[src/rtl/timer_ctrl_pkg.sv]
`default_nettype none
// ============================================================================
// Module : timer_ctrl_pkg
// Desc   : Shared widths, reset constants and control-field record for the
//          timer sequencing and interrupt controller.
// Rev    : 1.0
// ============================================================================
package timer_ctrl_pkg;

    localparam int CNT_W   = 64;
    localparam int DIV_W   = 4;
    localparam int DIV_MAX = 8;

    localparam logic [CNT_W-1:0] c_cmp_rst     = '1;
    localparam logic [DIV_W-1:0] c_div_val_rst = DIV_W'(1);

    typedef struct packed {
        logic             timer_en;
        logic             div_en;
        logic [DIV_W-1:0] div_val;
    } ctrl_fields_t;

    localparam ctrl_fields_t c_ctrl_rst = '{timer_en: 1'b0,
                                           div_en:   1'b0,
                                           div_val:  c_div_val_rst};

endpackage
`default_nettype wire

[src/rtl/timer_prescaler.sv]
`default_nettype none
// ============================================================================
// Module : timer_prescaler
// Desc   : Power-of-two prescaler producing the counter strobe; the divider
//          state freezes while halted and clears whenever the timer is off.
// Rev    : 1.0
// ============================================================================
module timer_prescaler #(
    parameter int DIV_W   = timer_ctrl_pkg::DIV_W,
    parameter int DIV_MAX = timer_ctrl_pkg::DIV_MAX
) (
    input  logic             CLK,
    input  logic             RST,
    input  logic             timer_en,
    input  logic             div_en,
    input  logic [DIV_W-1:0] div_val,
    input  logic             halt,
    output logic             cnt_en
);

    logic [DIV_MAX-1:0] r_div_cnt;
    logic [DIV_MAX-1:0] w_div_cnt_nxt;
    logic [DIV_MAX:0]   w_span;
    logic [DIV_MAX-1:0] w_term;
    logic               w_at_term;

    // Terminal count is 2^div_val - 1; div_val=DIV_MAX wraps to all ones.
    assign w_span    = (DIV_MAX + 1)'(1) << div_val;
    assign w_term    = DIV_MAX'(w_span - {{DIV_MAX{1'b0}}, 1'b1});
    assign w_at_term = (r_div_cnt == w_term);

    always_comb begin
        cnt_en        = 1'b0;
        w_div_cnt_nxt = r_div_cnt;
        if (!timer_en || !div_en) begin
            w_div_cnt_nxt = '0;
            cnt_en        = timer_en && !halt;
        end else if (!halt) begin
            cnt_en        = w_at_term;
            w_div_cnt_nxt = w_at_term ? '0 : r_div_cnt + 1'b1;
        end
    end

    always_ff @(posedge CLK or posedge RST) begin
        if (RST) begin
            r_div_cnt <= '0;
        end else begin
            r_div_cnt <= w_div_cnt_nxt;
        end
    end

endmodule
`default_nettype wire

[src/rtl/timer_ctrl.sv]
`default_nettype none
// ============================================================================
// Module : timer_ctrl
// Desc   : Control-field, compare and sticky interrupt logic for the 64-bit
//          timer; drives the counter enable and count strobes.
// Rev    : 1.0
// ============================================================================
module timer_ctrl #(
    parameter int CNT_W   = timer_ctrl_pkg::CNT_W,
    parameter int DIV_W   = timer_ctrl_pkg::DIV_W,
    parameter int DIV_MAX = timer_ctrl_pkg::DIV_MAX
) (
    input  logic             CLK,
    input  logic             RST,
    input  logic             ctrl_we,
    input  logic             ctrl_timer_en_i,
    input  logic             ctrl_div_en_i,
    input  logic [DIV_W-1:0] ctrl_div_val_i,
    input  logic             cmp0_we,
    input  logic             cmp1_we,
    input  logic [31:0]      cmp_wdata,
    input  logic             int_en_we,
    input  logic             int_en_i,
    input  logic             int_st_clr,
    input  logic             dbg_mode,
    input  logic             halt_req,
    input  logic [CNT_W-1:0] counter_value,
    output logic             timer_en,
    output logic             cnt_en,
    output logic             div_en,
    output logic [DIV_W-1:0] div_val,
    output logic [CNT_W-1:0] compare,
    output logic             int_en,
    output logic             int_st,
    output logic             tim_int,
    output logic             halt_ack,
    output logic             ctrl_err
);
    import timer_ctrl_pkg::*;

    ctrl_fields_t     r_ctrl;
    logic [CNT_W-1:0] r_compare;
    logic             r_int_en;
    logic             r_int_st;
    logic             r_halt_ack;
    logic             r_ctrl_err;

    logic             w_div_illegal;
    logic             w_locked;
    logic             w_ctrl_reject;
    logic             w_ctrl_accept;
    logic             w_match;

    // Divider fields are frozen while the timer runs; timer_en alone may change.
    assign w_div_illegal = ctrl_div_val_i > DIV_W'(DIV_MAX);
    assign w_locked      = r_ctrl.timer_en &&
                           ((ctrl_div_en_i != r_ctrl.div_en) ||
                            (ctrl_div_val_i != r_ctrl.div_val));
    assign w_ctrl_reject = ctrl_we && (w_div_illegal || w_locked);
    assign w_ctrl_accept = ctrl_we && !w_ctrl_reject;
    assign w_match       = (counter_value == r_compare);

    always_ff @(posedge CLK or posedge RST) begin
        if (RST) begin
            r_ctrl     <= c_ctrl_rst;
            r_ctrl_err <= 1'b0;
            r_halt_ack <= 1'b0;
        end else begin
            if (w_ctrl_accept) begin
                r_ctrl.timer_en <= ctrl_timer_en_i;
                r_ctrl.div_en   <= ctrl_div_en_i;
                r_ctrl.div_val  <= ctrl_div_val_i;
            end
            r_ctrl_err <= w_ctrl_reject;
            r_halt_ack <= dbg_mode && halt_req;
        end
    end

    always_ff @(posedge CLK or posedge RST) begin
        if (RST) begin
            r_compare <= c_cmp_rst;
            r_int_en  <= 1'b0;
            r_int_st  <= 1'b0;
        end else begin
            if (cmp0_we) begin
                r_compare[31:0] <= cmp_wdata;
            end
            if (cmp1_we) begin
                r_compare[CNT_W-1:32] <= cmp_wdata[CNT_W-33:0];
            end
            if (int_en_we) begin
                r_int_en <= int_en_i;
            end
            // A new match takes precedence over a clear in the same cycle.
            if (w_match) begin
                r_int_st <= 1'b1;
            end else if (int_st_clr) begin
                r_int_st <= 1'b0;
            end
        end
    end

    timer_prescaler #(
        .DIV_W   (DIV_W),
        .DIV_MAX (DIV_MAX)
    ) u_prescaler (
        .CLK      (CLK),
        .RST      (RST),
        .timer_en (r_ctrl.timer_en),
        .div_en   (r_ctrl.div_en),
        .div_val  (r_ctrl.div_val),
        .halt     (r_halt_ack),
        .cnt_en   (cnt_en)
    );

    assign timer_en = r_ctrl.timer_en;
    assign div_en   = r_ctrl.div_en;
    assign div_val  = r_ctrl.div_val;
    assign compare  = r_compare;
    assign int_en   = r_int_en;
    assign int_st   = r_int_st;
    assign tim_int  = r_int_st & r_int_en;
    assign halt_ack = r_halt_ack;
    assign ctrl_err = r_ctrl_err;

endmodule
`default_nettype wire

[config.mk]
export PLATFORM = asap7
export DESIGN_NAME = timer_ctrl
export DESIGN_NICKNAME = d
export VERILOG_FILES = /design/src/rtl/timer_ctrl_pkg.sv /design/src/rtl/timer_prescaler.sv /design/src/rtl/timer_ctrl.sv
export SDC_FILE = /design/constraint.sdc
export NUM_CORES = 1
export LEC_CHECK = 0
export BUFFER_PORTS_ARGS = -buffer_cell BUFx2_ASAP7_75t_R
export CAP_MARGIN = 20
export CORE_ASPECT_RATIO = 0.75
export CORE_MARGIN = 2
export CORE_UTILIZATION = 45
export CORNER = WC
export CTS_BUF_LIST = BUFx4_ASAP7_75t_R BUFx8_ASAP7_75t_R BUFx16f_ASAP7_75t_R
export DETAILED_ROUTE_END_ITERATION = 16
export GPL_ROUTABILITY_DRIVEN = 0
export GPL_TIMING_DRIVEN = 1
export MAX_ROUTING_LAYER = M5
export PLACE_DENSITY = 0.73
export SLEW_MARGIN = 30
export SYNTH_ARGS = -nofsm -noshare
export SYNTH_HDL_FRONTEND = slang
export SYNTH_SLANG_ARGS = --single-unit
[constraint.sdc]
# times in ps, capacitances in fF
create_clock -name CLK -period 1287 [get_ports CLK]
set_clock_uncertainty 15 [all_clocks]
set_input_delay 193.05 -clock CLK [delete_from_list [all_inputs] [get_ports CLK]]
set_output_delay 193.05 -clock CLK [all_outputs]
set_load 2 [all_outputs]
==> results of run 1 <==
## how the worst max path moves through the flow
stage | startpoint | end | slack, ps | depth (start not counted)
floorplan | RST | compare[0]$_DFFE_PP1P_ | 401 | 1
global placement | div_val[3]$_DFFE_PP0P_ | cnt_en | 656 | 6
global route | div_val[3]$_DFFE_PP0P_ | cnt_en | 518 | 6
finish | div_val[3]$_DFFE_PP0P_ | cnt_en | 537 | 6
CTS | div_val[3]$_DFFE_PP0P_ | cnt_en | 535 | 6
detailed placement | div_val[3]$_DFFE_PP0P_ | cnt_en | 646 | 6
## routing by layer
layer,wire (um),track usage [%]
M5,148,4.04
M4,276,5.19
M3,803,14.2
M2,678,17.6
M6,0,-
M7,0,-
## power by group through the flow
stage,Sequential [W],Clock (W),Combinational (W)
after floorplan,0.0000660,0,0.0000498
after global placement,0.0000693,0,0.0000613
after detailed placement,0.0000697,0,0.0000623
after CTS,0.0000683,0.0000363,0.0000626
after global routing,0.0000690,0.0000380,0.0000653
final,0.0000684,0.0000355,0.0000622
## metrics by stage
stage | utilization [%] | power, W
after floorplan | - | 0.000116
after global placement | 58.6 | 0.000131
after detailed placement | 59.0 | 0.000132
after CTS | 60.1 | 0.000167
after global routing | 60.1 | 0.000172
final | 60.1 | 0.000166
## worst max-delay path: cells and delay by family, from the launching register on
kind | cells | cell delay [ps]
DFF | 1 | 154
buffers and inverters | 1 | 40
AOI/OAI and AO/OA | 2 | 81
and+or+nand+nor | 3 | 172
## layout by cell type (no fill, tap or decap), drive strengths merged, types with 2 or more instances in the layout
cell type    n
AO221        5
AO22         4
XNOR2       59
AOI21        2
NOR2         2
DFFASRHQN   82
NAND2       78
OR3          6
BUF        204
OR2          2
OAI21        2
INV        123
AND3         5
AO21         3
OA21        71
OAI22        6
OR4         17
OR5          9
TIEHI       82
XOR2         3
AND4         6
## cell type report
cell class              instances  area [um^2]  share of cell area, %
clock buffers                  12         1.30                   1.43
clock inverters                 4        0.321                  0.353
inverters                     119         5.25                   5.78
multi-input cells             286         32.6                   35.8
flip-flops and latches         82         31.1                   34.2
well taps                      78         2.27                   2.50
tie cells                      82         3.59                   3.95
repair buffers                192         14.5                   15.9
## logic make-up after synthesis
kind of cell / after synthesis
XOR/XNOR: 62
flip-flops: 82
AND/OR/NAND/NOR: 128
other: 1
AO/OA/AOI/OAI: 96
buffers and inverters: 138
## flip-flops by register name, summed over array words and instances (netlist names)
| name | count |
|---|---|
| timer_en | 1 |
| u_prescaler.r_div_cnt | 8 |
| int_st | 1 |
| int_en | 1 |
| halt_ack | 1 |
| compare | 64 |
| ctrl_err | 1 |
| div_val | 4 |
| div_en | 1 |
==> flow_summary.toml, run 1 <==
[hold_path]
hp-start = "int_st$_DFFE_PP0P_"
whs_path_depth = 1
whs_endpoint = "int_st$_DFFE_PP0P_"
worstHoldPathType = "reg -> reg"

[synth]
synth_area_um2 = 70.7
synth-compound-area-share_pct = 15.0
synthSimpleGateAreaFrac_pct = 17.0
ys_ff_latch = 82
synthAdderAreaFrac_pct = 0
yosysSeqAreaShare_pct = 44.0
synth_top_area_cell = "DFFASRHQNx1"
avgSynthCellArea_um2 = 0.139
synth.most_common_cell = "INVx1"
synth_comb_area_leader = "simple AND/OR/NAND/NOR gates"
netlist_top_cells_area = "DFFASRHQNx1, XNOR2x2, OA21x2, NAND2x1, INVx1"
async_flop_share_pct = 100
yosys.area.top_type_share_pct = 44.0
ys_top_cells_by_count = "INVx1, DFFASRHQNx1, NAND2x1, OA21x2, XNOR2x2"
synth_xor_area_share_pct = 14.1
yosysWarningCount = 1
ys.flop_type = "DFFASRHQNx1"
synth_cell_types = 30
synthCells = 507

[floorplan]
fp.dieW_um = 18.5
row_count = 39
die_y_um = 14.9
die_area_um2 = 274
ioPinCount = 188
start_util_pct = 46.7
core_area_um2 = 151

[clock_network]
cts_tree = "done"
path_clk_slew_ps = 37
post_cts.repair.setup_buffers = 0
cts_buffers = 9
hold_buffers = 0
cts_sinks = 82
worstSkewPairLatency_ps = 95
ctsResizeCount = 0
root_buffer = "BUFx4"
ctsLongestPathBuffers = 2
htree_levels = 3

[pwr]
netSwitchingFraction_pct = 34.9
switchingPower_w = 0.0000579
max-vdd-ir-drop_mv = 0.901
clock_power_share_pct = 21.4
comb_power_share_pct = 37.5
p_int_w = 0.000107
pwr-share-seq_pct = 41.2
powerDensity_nw_per_um2 = 1830
p_leak_nw = 808

[sta]
rsz0062_at_grt = "false"
holdWs_ps = 85.6
setup-tns-final_ps = 0
post-route-period-util_pct = 58.3
final-setup-viol-count = 0
worst_slack_ps = 537
slew_violations = 0
max_clock_freq_mhz = 1330
tightestPinTransition_ps = 202
hold_violations = 0
fin_crit_ps = 750
slew-limit-headroom_pct = 36.9

[routing]
drtIter0Drc = 127
avgViaCountPerCell = 6.38
drc = 0
antenna_left = 0
firstDrtPassIters = 4
wl_mm = 1.91
num_vias = 5457
routedWlPerCell_um = 2.23

[critical_path]
slowest_stage = "DFFASRHQNx1"
r2r_cells = 5
start_kind = "flop"
crit_type = "reg -> out"
crit_arrival_ps = 542
cpPeakStageDelay_ps = 154
r2r_slack_ps = 766
crit_required_ps = 1079
end_kind = "output port"
timing.rr.start = "div_val[3]$_DFFE_PP0P_"
r2r_end = "div_val[2]$_DFFE_PP0P_"
crit_fanout = 11
cp_cell_sequence = "NAND2x1 -> OR5x1 -> OA211x2 -> OR4x1 -> AOI211x1 -> BUFx2"

[place]
post-place-ws_ps = 646
place_area_um2 = 89.3
place_inst = 839
dp.final_hpwl_mm = 1.60
portBuffers = 187

[layout]
area_growth_pct = 28.6
nets = 884
diodes = 0
stdcell_area_um2 = 90.9
fill_cells = 816
drive_gt1_share_pct = 45.7
finalNonFillerCells = 855

[global_route]
grt_pass1_vias = 5079
grt_max_degree = 37
grt_usage_pct = 10.7
overflow = 0
grt_pass1_wl_mm = 2.83

[run]
maxCapViolCount = 0

[status]
status = "finished clean"
(Power assumes the default switching activity.)
==> run 2, diff against run 1 <==
Settings changed: ABC_AREA set to 1, PLACE_DENSITY 0.73 to 0.75.
Clock period 1287 ps to 660 ps, I/O delays scaled along.
==> run 2 against run 1 <==
- setup slack lost 500 ps
- global-route usage shrank 0.36 points
- critical path depth grew 1
- clock power grew 92%
- combinational power grew to 2.6 times the previous value
- via count grew 4.7%
- synthesized area grew 10%
- synthesized cell count grew 15%
- non-clock buffer count grew 5
- critical path type unchanged
- critical endpoint unchanged
- largest cell class unchanged
- largest power group is now combinational cells
==> flow_summary.toml, run 2 <==
[status]
status = "finished clean"

[routing]
drc = 0
routedWlPerCell_um = 2.08
wl_mm = 1.96
drtIter0Drc = 126
firstDrtPassIters = 4
antenna_left = 0
avgViaCountPerCell = 6.09
num_vias = 5715

[clock_network]
cts_buffers = 9
cts_sinks = 82
cts_tree = "done"
ctsResizeCount = 0
path_clk_slew_ps = 40
htree_levels = 3
root_buffer = "BUFx4"
ctsLongestPathBuffers = 2
worstSkewPairLatency_ps = 96

[critical_path]
crit_type = "reg -> out"
startpoint = "div_val[1]$_DFFE_PP0P_"
slowest_stage = "DFFASRHQNx1"
crit_fanout = 7
cp_cell_sequence = "OAI21x1 -> XOR2x1 -> AOI21x1 -> NAND2x1 -> OR2x2 -> AOI21x1 -> BUFx2"
crit_required_ps = 546
cpPeakStageDelay_ps = 161
crit_arrival_ps = 510
timing.rr.start = "timer_en$_DFFE_PP0P_"
start_kind = "flop"
end_kind = "output port"
path_common_cell = "AOI21x1"

[synth]
yosysSeqAreaShare_pct = 39.9
async_flop_share_pct = 100
synth.most_common_cell = "NOR2x1"
synth_cell_types = 24
synth_top_area_cell = "DFFASRHQNx1"
avgSynthCellArea_um2 = 0.134
yosys.area.top_type_share_pct = 39.9
netlist_top_cells_area = "DFFASRHQNx1, NOR2x1, XOR2x2, AO21x1, NAND2x1"
synth_area_um2 = 78.0
ys_ff_latch = 82
ys.flop_type = "DFFASRHQNx1"
ys_top_cells_by_count = "NOR2x1, DFFASRHQNx1, INVx1, AO21x1, NAND2x1"
synthCells = 583
yosysWarningCount = 1

[global_route]
grt_usage_pct = 10.4
grt_max_degree = 42
grt_pass1_wl_mm = 2.96
overflow = 0
grt_pass1_vias = 5366

[sta]
post-route-period-util_pct = 94.5
slew-limit-headroom_pct = 38.0
slew_violations = 0
max_clock_freq_mhz = 1600
final-setup-viol-count = 0
rsz0062_at_grt = "false"
tightestPinTransition_ps = 198
setup-tns-final_ps = 0
hold_violations = 0
fin_crit_ps = 624

[floorplan]
die_y_um = 15.4
ioPinCount = 188
row_count = 41
core_area_um2 = 167
fp.dieW_um = 19.2
die_area_um2 = 296
start_util_pct = 46.6

[pwr]
max-vdd-ir-drop_mv = 1.91
powerDensity_nw_per_um2 = 3630
fin_total_pwr_w = 0.000359
p_leak_nw = 897

[hold_path]
hp-start = "ctrl_timer_en_i"
worstHoldPathType = "in -> reg"

[place]
dp.final_hpwl_mm = 1.65
portBuffers = 187

[layout]
largest_reg_flops = 64
drive_gt1_share_pct = 35.2
nets = 964
diodes = 0
final_common_cell = "BUFx2"
fill_cells = 961
multi_input_area_um2 = 40.9
seqCellArea_um2 = 31.1
layout_common_cells = "BUFx2, NOR2x1, DFFASRHQNx1, TIEHIx1, INVx1"
area_growth_pct = 26.7

[run]
maxCapViolCount = 0
==> run 2: changes by cell type after synthesis, sizes merged, moves of 7 or more <==
cell	change
AO21	+66
AOI21	+15
OR4	-17
INV	-31
XNOR2	-55
AND2	+15
OR5	-9
NAND3	+12
NOR2	+135
NAND2	-17
OAI21	+7
XOR2	+52
OA21	-69
==> run 2: where the power goes <==
part           total [W]  switching [W]  internal (W)
combinational   0.000163      0.0000841     0.0000787
sequential      0.000127      0.0000216      0.000106
clock          0.0000681      0.0000439     0.0000242
==> run 2: kinds of logic (layout without fill, tap and decap cells) <==
logic type | Yosys count | count (layout) | share of synthesized area (%)
AO/OA/AOI/OAI | 102 | 102 | 12.8
XOR/XNOR | 59 | 59 | 12.1
buffers and inverters | 108 | 301 | 7.61
flip-flops | 82 | 82 | 39.9
other | 1 | 82 | 0.0561
AND/OR/NAND/NOR | 231 | 231 | 27.5
==> run 2: area by class of cell <==
type | count | area share [%]
tap | 82 | 2.42
multi-input combinational | 392 | 41.4
timing repair buffer | 197 | 15.4
clock inverter | 7 | 0.664
sequential | 82 | 31.5
inverter | 88 | 4.10
clock buffer | 9 | 0.930
tie | 82 | 3.63
==> run 2: worst max-delay path, delay by kind of cell, from the launching register on <==
family	cells	cell delay, ps
flip-flops	1	161
buffers and inverters	1	37
XOR/XNOR	1	50
AO/OA/AOI/OAI	3	104
AND/OR/NAND/NOR	2	59
==> run 2: path summary, 6_finish.rpt <==
path | endpoint | slack (ps) | cells after the start
min | timer_en$_DFFE_PP0P_ | 10 | 3
min in group asynchronous | timer_en$_DFFE_PP0P_ | 23 | 3
min reg2reg | u_prescaler.r_div_cnt[3]$_DFFE_PP0P_ | 94 | 2
max | cnt_en | 36 | 7
max in group asynchronous | compare[48]$_DFFE_PP1P_ | 436 | 5
max reg2reg | u_prescaler.r_div_cnt[5]$_DFFE_PP0P_ | 182 | 7
==> run 2: per-stage QoR <==
stage	worst slack (ps)	instances	hold slack [ps]	utilization, %	instance area, um^2
final	36.3	939	10.1	59.0	98.8
after global routing	11.2	939	1.86	59.0	98.8
after CTS	12.1	936	5.75	58.9	98.5
after detailed placement	126	919	89.3	57.9	96.9
after global placement	129	917	91.4	57.5	96.2
after floorplan	206	664	84.9	-	81.6
==> run 2: layer usage <==
layer	global-route usage, %	wire (um)
M4	3.97	245
M7	-	0
M5	3.81	148
M2	18.9	786
M3	13.1	775
M6	-	0
==> run 2: repair_timing <==
action | CTS | global route
hold buffers | 1 | 0
setup endpoints to repair | 0 | 1
setup buffers | 0 | 3
hold endpoints to repair | 12 | 0
